## src/rtl/if_stage.sv

```systemverilog
`default_nettype none
// ============================================================================
//  Module   : if_stage
//  Purpose  : Instruction fetch stage. Issues one instruction-memory request
//             at a time, buffers returned words in a 2-entry {instr, pc}
//             FIFO for decode, and handles branch/jump redirects. Data for a
//             request that is in flight when a redirect arrives is dropped.
//  Options  : IF_STALL_CNT_EN - adds a 32-bit saturating stall_cnt output
//             counting cycles where decode holds off a valid head.
//  Revision : 1.0 - initial release
// ============================================================================
module if_stage #(
  parameter logic [31:0] RESET_PC = 32'h0000_0000
) (
  input  logic        clk,
  input  logic        rst,
  output logic        imem_req,
  output logic [31:0] imem_addr,
  input  logic        imem_ack,
  input  logic [31:0] imem_rdata,
  input  logic        redirect_valid,
  input  logic [31:0] redirect_pc,
  output logic        out_valid,
  input  logic        out_ready,
  output logic [31:0] out_instr,
  output logic [31:0] out_pc,
  output logic [6:0]  out_opcode
`ifdef IF_STALL_CNT_EN
  ,
  output logic [31:0] stall_cnt
`endif
);

  typedef enum logic [1:0] {
    S_IDLE    = 2'd0,
    S_REQ     = 2'd1,
    S_DISCARD = 2'd2
  } state_t;

  state_t      r_state;
  state_t      w_next_state;

  // r_pc is the address of the live request (REQ) or the next one to issue.
  // r_old_addr keeps the abandoned address visible on the bus in DISCARD.
  logic [31:0] r_pc;
  logic [31:0] r_old_addr;

  logic        r_head_valid;
  logic [31:0] r_head_instr;
  logic [31:0] r_head_pc;
  logic        r_tail_valid;
  logic [31:0] r_tail_instr;
  logic [31:0] r_tail_pc;

  logic        w_ack;
  logic        w_pop;
  logic        w_push;
  logic [31:0] w_target;
  logic [1:0]  w_count_after;

  assign imem_req   = (r_state != S_IDLE);
  assign imem_addr  = (r_state == S_DISCARD) ? r_old_addr : r_pc;
  assign out_valid  = r_head_valid;
  assign out_instr  = r_head_instr;
  assign out_pc     = r_head_pc;
  assign out_opcode = r_head_instr[6:0];

  // An ack only counts while a request is actually on the bus.
  assign w_ack    = imem_ack && imem_req;
  assign w_pop    = r_head_valid && out_ready;
  assign w_push   = w_ack && (r_state == S_REQ) && !redirect_valid;
  assign w_target = {redirect_pc[31:2], 2'b00};

  // Occupancy after this cycle's push and pop (never exceeds 2).
  always_comb begin
    w_count_after = {1'b0, r_head_valid} + {1'b0, r_tail_valid}
                  + {1'b0, w_push} - {1'b0, w_pop};
  end

  // Next-state logic for the request FSM.
  always_comb begin
    w_next_state = r_state;
    case (r_state)
      S_IDLE: begin
        if (redirect_valid || (w_count_after < 2'd2)) begin
          w_next_state = S_REQ;
        end
      end
      S_REQ: begin
        if (redirect_valid) begin
          w_next_state = w_ack ? S_REQ : S_DISCARD;
        end else if (w_ack) begin
          w_next_state = (w_count_after < 2'd2) ? S_REQ : S_IDLE;
        end
      end
      S_DISCARD: begin
        if (w_ack) begin
          w_next_state = S_REQ;
        end
      end
      default: w_next_state = S_IDLE;
    endcase
  end

  // FSM state register.
  always_ff @(posedge clk) begin
    if (rst) begin
      r_state <= S_IDLE;
    end else begin
      r_state <= w_next_state;
    end
  end

  // Fetch address tracking: redirect wins, otherwise advance on each push.
  always_ff @(posedge clk) begin
    if (rst) begin
      r_pc       <= RESET_PC;
      r_old_addr <= 32'h0000_0000;
    end else if (redirect_valid) begin
      if ((r_state == S_REQ) && !w_ack) begin
        r_old_addr <= r_pc;
      end
      r_pc <= w_target;
    end else if (w_push) begin
      r_pc <= r_pc + 32'd4;
    end
  end

  // Two-entry FIFO; a redirect flushes it while the head data is held.
  always_ff @(posedge clk) begin
    if (rst) begin
      r_head_valid <= 1'b0;
      r_head_instr <= 32'h0000_0000;
      r_head_pc    <= 32'h0000_0000;
      r_tail_valid <= 1'b0;
      r_tail_instr <= 32'h0000_0000;
      r_tail_pc    <= 32'h0000_0000;
    end else if (redirect_valid) begin
      r_head_valid <= 1'b0;
      r_tail_valid <= 1'b0;
    end else begin
      case ({w_push, w_pop})
        2'b11: begin
          if (r_tail_valid) begin
            r_head_instr <= r_tail_instr;
            r_head_pc    <= r_tail_pc;
            r_tail_instr <= imem_rdata;
            r_tail_pc    <= r_pc;
          end else begin
            r_head_instr <= imem_rdata;
            r_head_pc    <= r_pc;
          end
        end
        2'b01: begin
          if (r_tail_valid) begin
            r_head_instr <= r_tail_instr;
            r_head_pc    <= r_tail_pc;
            r_tail_valid <= 1'b0;
          end else begin
            r_head_valid <= 1'b0;
          end
        end
        2'b10: begin
          if (!r_head_valid) begin
            r_head_valid <= 1'b1;
            r_head_instr <= imem_rdata;
            r_head_pc    <= r_pc;
          end else begin
            r_tail_valid <= 1'b1;
            r_tail_instr <= imem_rdata;
            r_tail_pc    <= r_pc;
          end
        end
        default: ;
      endcase
    end
  end

`ifdef IF_STALL_CNT_EN
  logic [31:0] r_stall_cnt;

  assign stall_cnt = r_stall_cnt;

  // Count cycles where a valid head waits on decode; saturate at all-ones.
  always_ff @(posedge clk) begin
    if (rst) begin
      r_stall_cnt <= 32'h0000_0000;
    end else if (r_head_valid && !out_ready && (r_stall_cnt != 32'hFFFF_FFFF)) begin
      r_stall_cnt <= r_stall_cnt + 32'd1;
    end
  end
`endif

endmodule
`default_nettype wire

```

## config.mk

```make
export PLATFORM = asap7
export DESIGN_NAME = if_stage
export DESIGN_NICKNAME = d
export VERILOG_FILES = /design/src/rtl/if_stage.sv
export SDC_FILE = /design/constraint.sdc
export NUM_CORES = 1
export LEC_CHECK = 0
export ABC_CLOCK_PERIOD_IN_PS = 250
export BUFFER_PORTS_ARGS = -buffer_cell BUFx2_ASAP7_75t_R
export CORE_MARGIN = 1
export CORE_UTILIZATION = 55
export CORNER = BC
export DETAILED_ROUTE_END_ITERATION = 8
export PLACE_DENSITY = 0.79
export SLEW_MARGIN = 20
export SYNTH_ARGS = -nofsm -noshare
export SYNTH_HDL_FRONTEND = slang
export SYNTH_SLANG_ARGS = --single-unit
```

## constraint.sdc

```tcl
# times in ps, capacitances in fF
create_clock -name clk -period 250 [get_ports clk]
set_input_delay 37.5 -clock clk [delete_from_list [all_inputs] [get_ports clk]]
set_output_delay 37.5 -clock clk [all_outputs]
set_load 1 [all_outputs]
```

# Word level (Yosys, flattened, before mapping)
# Index checks and enable logic that the tools add are counted.
[word_totals]
input_bits = 69
out_inout_bits = 105
latch_bits = 0
mem_bits_ro = 0
ramBits = 0
mem_count = 0
register_bits = 196
[op_classes]
muxes = 28
shifts = 0
reduce_logical = 21
n_lt_le_gt_ge = 1
bitwise = 1
multipliers = 0
n_eq_ne = 13
n_div = 0
addsub = 4
[ops]
columns = ["cell", "count"]
rows = [
  ["$mux W32", 13],
  ["$pmux W32 S3", 2],
  ["$pmux W32 S2", 2],
  ["$add A32 B3 Y32 const B", 1],
  ["$ne A2 B2 Y1 const B", 7],
  ["$mux W2", 5],
  ["$reduce_and A4 Y1", 2],
  ["$reduce_bool A2 Y1", 4],
  ["$eq A2 B2 Y1 const B", 3],
  ["$pmux W2 S3", 1],
  ["$reduce_and A2 Y1", 3],
  ["$logic_and A1 B1 Y1", 5],
  ["$eq A2 B1 Y1 const B", 2],
  ["$pmux W1 S2", 2],
  ["$mux W1", 3],
  ["$ne A3 B3 Y1 const B", 1],
  ["$reduce_and A3 Y1", 1],
  ["$reduce_bool A3 Y1", 1],
  ["$add A1 B1 Y2", 1],
  ["$add A2 B1 Y2", 1],
  ["$logic_not A1 Y1", 2],
  ["$logic_not A2 Y1", 1],
  ["$lt A2 B2 Y1 const B", 1],
  ["$reduce_or A2 Y1", 1],
  ["3 further kinds", 3],
]

# Longest topological paths before layout
[logic_depth]
depth_word = 11
mapped_depth = 9
mapped_depth_nobuf = 5

# Worst setup path before layout
# Ideal clock, no wire load.
[synth_path]
path_kind = "register to register"
from = "register r_state[1]"
to = "register r_head_pc[21], in the netlist out_pc[21]"
setup_ps = 14.0
t_arrival_ps = 207.2
path_stages_with_launch = 9
path_slack_ps = 28.8
required_ps = 236.0
cell_sequence = "DFFHQNx1 INVx1 OR4x1 BUFx6f MAJx2 BUFx6f BUFx6f OR4x1 NAND3x1"
[synth_between]
elab_chain_len = 7
[synth_lines]
columns = ["item", "line_no", "text"]
rows = [
  ["start, declared", "40", "state_t r_state;"],
  ["start signal, assigned", "110", "r_state <= w_next_state;"],
  ["$reduce_bool A2 Y1", "61", "assign imem_req = (r_state != S_IDLE);"],
  ["$logic_and A1 B1 Y1", "69", "assign w_ack = imem_ack && imem_req;"],
  ["$logic_and A1 B1 Y1 * (2 in a row)", "71", "assign w_push = w_ack && (r_state == S_REQ) && !redirect_valid;"],
  ["$eq A2 B1 Y1 or $eq A2 B2 Y1 (tied branches)", "142", "case ({w_push, w_pop})"],
  ["$ne A2 B2 Y1 (no line) or $reduce_bool A3 Y1 (tied branches)", "n/a", ""],
  ["$reduce_and A4 Y1 (no line)", "n/a", ""],
  ["end signal, assigned", "146", "r_head_pc <= r_tail_pc;"],
  ["end signal, assigned", "151", "r_head_pc <= r_pc;"],
  ["end signal, assigned", "157", "r_head_pc <= r_tail_pc;"],
  ["end, declared", "50", "logic [31:0] r_head_pc;"],
]
# Mark *: on every way between the ends. The rest lies on a longest branch, timed or not.
# A chain may end at the register's enable or synchronous reset.

# Worst setup path after layout
[layout_path]
from = "register r_state[1]"
to = "output port imem_addr[29]"
[layout_between]
elab_chain_len = 2
[layout_lines]
columns = ["item", "line_no", "text"]
rows = [
  ["$eq A2 B2 Y1", "62", "assign imem_addr = (r_state == S_DISCARD) ? r_old_addr : r_pc;"],
  ["$mux W32", "62", ""],
  ["end, declared", "18", "output logic [31:0] imem_addr,"],
]
# Every way passes these cells.

==> results.yml <==
synthesis:
  synth_cell_type_count: 29
  synth_seq_cells: 188
  post-synth-top-area-cell: "DFFHQNx1"
  yosysTopAreaCellShare_pct: 41.8
  synth_area_per_cell_um2: 0.128
  yosysMostFrequentCell: "NAND2x1"
  dominant_synthesized_flop_cell: "DFFHQNx1"
  postSynth.asyncResetShare_pct: 0
  synth.top_cells.by_area: "DFFHQNx1 42%, NAND2x1 14%, OA211x2 8.5%"
  synth.top_cells.by_count: "216 x NAND2x1, 188 x DFFHQNx1, 104 x INVx1"
  synth-warning-count: 1
  synth_sequential_area_ratio_pct: 41.8
  syn_area_um2: 131
  post_synth_inst_count: 1023
pwr:
  total_switching_power_mw: 0.675
  p_sw_share_pct: 27.2
  power.static_leakage_nw: 105
  clockPowerShare_pct: 40.3
  seq_power_share_pct: 48.1
  cellInternalPower_mw: 1.81
  power.density_nw_per_um2: 16100
  share_comb_of_total_power_pct: 11.5
  vdd_ir_drop_max_mv: 6.95
clock_network:
  numCtsBuffers: 17
  cts.sinks: 188
  clock_path_buffers: 2
  tritoncts: "done"
  cts_root_buffer: "BUFx4"
  worst_skew_pair.late_latency_ps: 64
  cts.clk_slew.worst_paths_ps: 14
  cts-htree-levels: 4
die:
  floorplan.initialDensity_pct: 56.3
  core_area_um2: 233
  rows: 56
  pin_count: 174
  die_w_um: 17.4
  die_span_in_y_um: 17.4
  fp.dieArea_um2: 304
drt:
  detail-route-antenna-nets: 0
  wl_um: 2730
  drc: 0
  via_count: 9874
  wl_per_cell_um: 2.04
  drt-pass1-iter-count: 4
  initialDrtViolationCount: 192
  viasPerCell: 7.37
global_route:
  gr-total-overflow: 0
  grt_first_pass_wirelength_um: 4330
  largest_net_degree_at_the_start_of_global_routing: 43
  global_route.usage.total_pct: 10.8
  first_global_vias: 8923
worst_setup_path:
  required_ps: 213
  critical_path.max_fanout: 25
  worst-endpoint-arrival_ps: 205
  timing.critical_path.cells: "INVx2 -> AND2x4 -> BUFx12f -> NAND2x1 -> OA21x2 -> BUFx2"
  path_class: "reg2out"
  cp_max_stage_delay_ps: 42
  critical_path.endpoint_type: "output port"
  critPathBufInv: 3
  slowest_stage: "DFFHQNx1"
  timing.critical_path.from_type: "flip-flop"
  path_delay_family: "flip-flops"
timing:
  number_of_hold_violations_in_the_final_report: 0
  setup_viol_count_final: 0
  rsz0062_at_grt: "no"
  clock.fmax_mhz: 4130
  timing.slew.headroom_pct: 74.5
  final_sum_of_negative_setup_slack_ps: 0
  clock_skew_ps: 4.39
  report.final.slew_viol_count: 0
  post-route-period-util_pct: 96.9
  worst-slew-pin-transition_ps: 81.7
  final.min_clock_period_ps: 242
layout:
  layout-area-overhead-vs-synth_pct: 17.9
  antenna_cells_inserted: 0
  fin_util_pct: 66.4
  layout-drive-gt1-share_pct: 41.9
  final_stage_net_count: 1284
place:
  gp_congestion: 0.539
  dp_hpwl_um: 1840
  placement.io_buffers: 167
worst_hold_path:
  hold_class: "in2reg"
run_status:
  result_of_the_run: "finished clean"
run:
  drv_cap: 0
## cells by family (layout without fill, tap and decap cells)
group	count (synthesis)	after routing	synth area share (%)
DFF	188	188	41.8
and+or+nand+nor	347	347	23.8
AOI/OAI and AO/OA	269	269	23.5
other	1	4	0.0334
adders and majority gates	3	3	0.300
xor gates and xnor gates	8	8	0.979
buffers and inverters	207	409	9.60
## sequential cells by signal, summed over array words and instances, names as in the netlist
register,cells
out_instr,32
out_pc,30
out_valid,1
r_old_addr,30
r_pc,30
r_state,2
r_tail_instr,32
r_tail_pc,30
r_tail_valid,1
## stage by stage
| stage | cells | instance area [µm²] | setup WS [ps] | power, mW | hold slack, ps |
|---|---|---|---|---|---|
| final | 1340 | 154 | 7.76 | 2.48 | 2.20 |
| after global routing | 1340 | 154 | 1.47 | 2.54 | 0.225 |
| after CTS | 1336 | 154 | 2.74 | 2.49 | 0.167 |
| after detailed placement | 1250 | 143 | 16.9 | 1.50 | 43.0 |
| after global placement | 1250 | 143 | 20.1 | 1.49 | 43.1 |
| after floorplan | 1026 | 131 | 28.8 | 1.42 | 39.8 |
## power by group through the flow
stage	Clock [mW]	Combinational [mW]	Sequential [mW]
floorplan	0	0.194	1.23
global placement	0	0.261	1.23
detailed placement	0	0.262	1.23
CTS	1.01	0.284	1.20
global route	1.04	0.300	1.19
finish	1.00	0.286	1.19
## layout make-up
cell class / instances / area [µm²]
Tie cell: 4 / 0.175
Fill cell: 1209 / 78.3
Sequential cell: 188 / 54.8
Clock buffer: 18 / 3.81
Clock inverter: 14 / 2.54
Inverter: 104 / 4.58
Timing Repair Buffer: 273 / 21.5
Tap cell: 112 / 3.27
Multi-Input combinational cell: 627 / 63.7
## cells in the final DEF, fill, tap and decap left out, types with 15 or more instances in the layout
cell type	netlist	layout
AO22x1	15	15
AO32x1	72	72
BUFx10	0	16
BUFx2	79	224
BUFx3	21	35
DFFHQNx1	188	187
INVx1	104	102
NAND2x1	216	216
NOR2x1	21	21
OA211x2	95	95
OA21x2	51	51
OR2x2	40	39
OR3x1	22	22
OR4x1	21	20
## what timing repair did
| item | CTS | global route |
|---|---|---|
| endpoints found under the setup margin | 29 | 29 |
| hold buffers | 53 | 4 |
| resized for setup | 6 | 5 |
| pin swaps | 0 | 1 |
| setup buffers | 1 | 0 |
| hold endpoints to repair | 50 | 4 |
## layer usage
metal,GRT usage [%],routed length [µm]
M6,0,0
M2,25.9,1040
M5,2.62,78
M7,0,0
M4,3.52,316
M3,21.0,1300
## worst paths after layout
| check | start | end | slack (ps) | cells past startpoint |
|---|---|---|---|---|
| setup / recovery | r_state[1] | imem_addr[29] | 8 | 6 |
| hold / removal | redirect_pc[15] | r_pc[15] | 2 | 3 |
| setup reg to reg | r_pc[9] | r_pc[25] | 16 | 5 |
| hold reg to reg | out_pc[16] | out_pc[16] | 43 | 2 |
## worst register-to-register path, stage delays in order, from the launching register on
cell and delay, ps:
DFFHQNx1 49, OR5x1 43, OR3x1 51, OR3x1 42, XNOR2x2 24, AO22x1 15
Note: power is estimated with default switching activity, not from simulation.
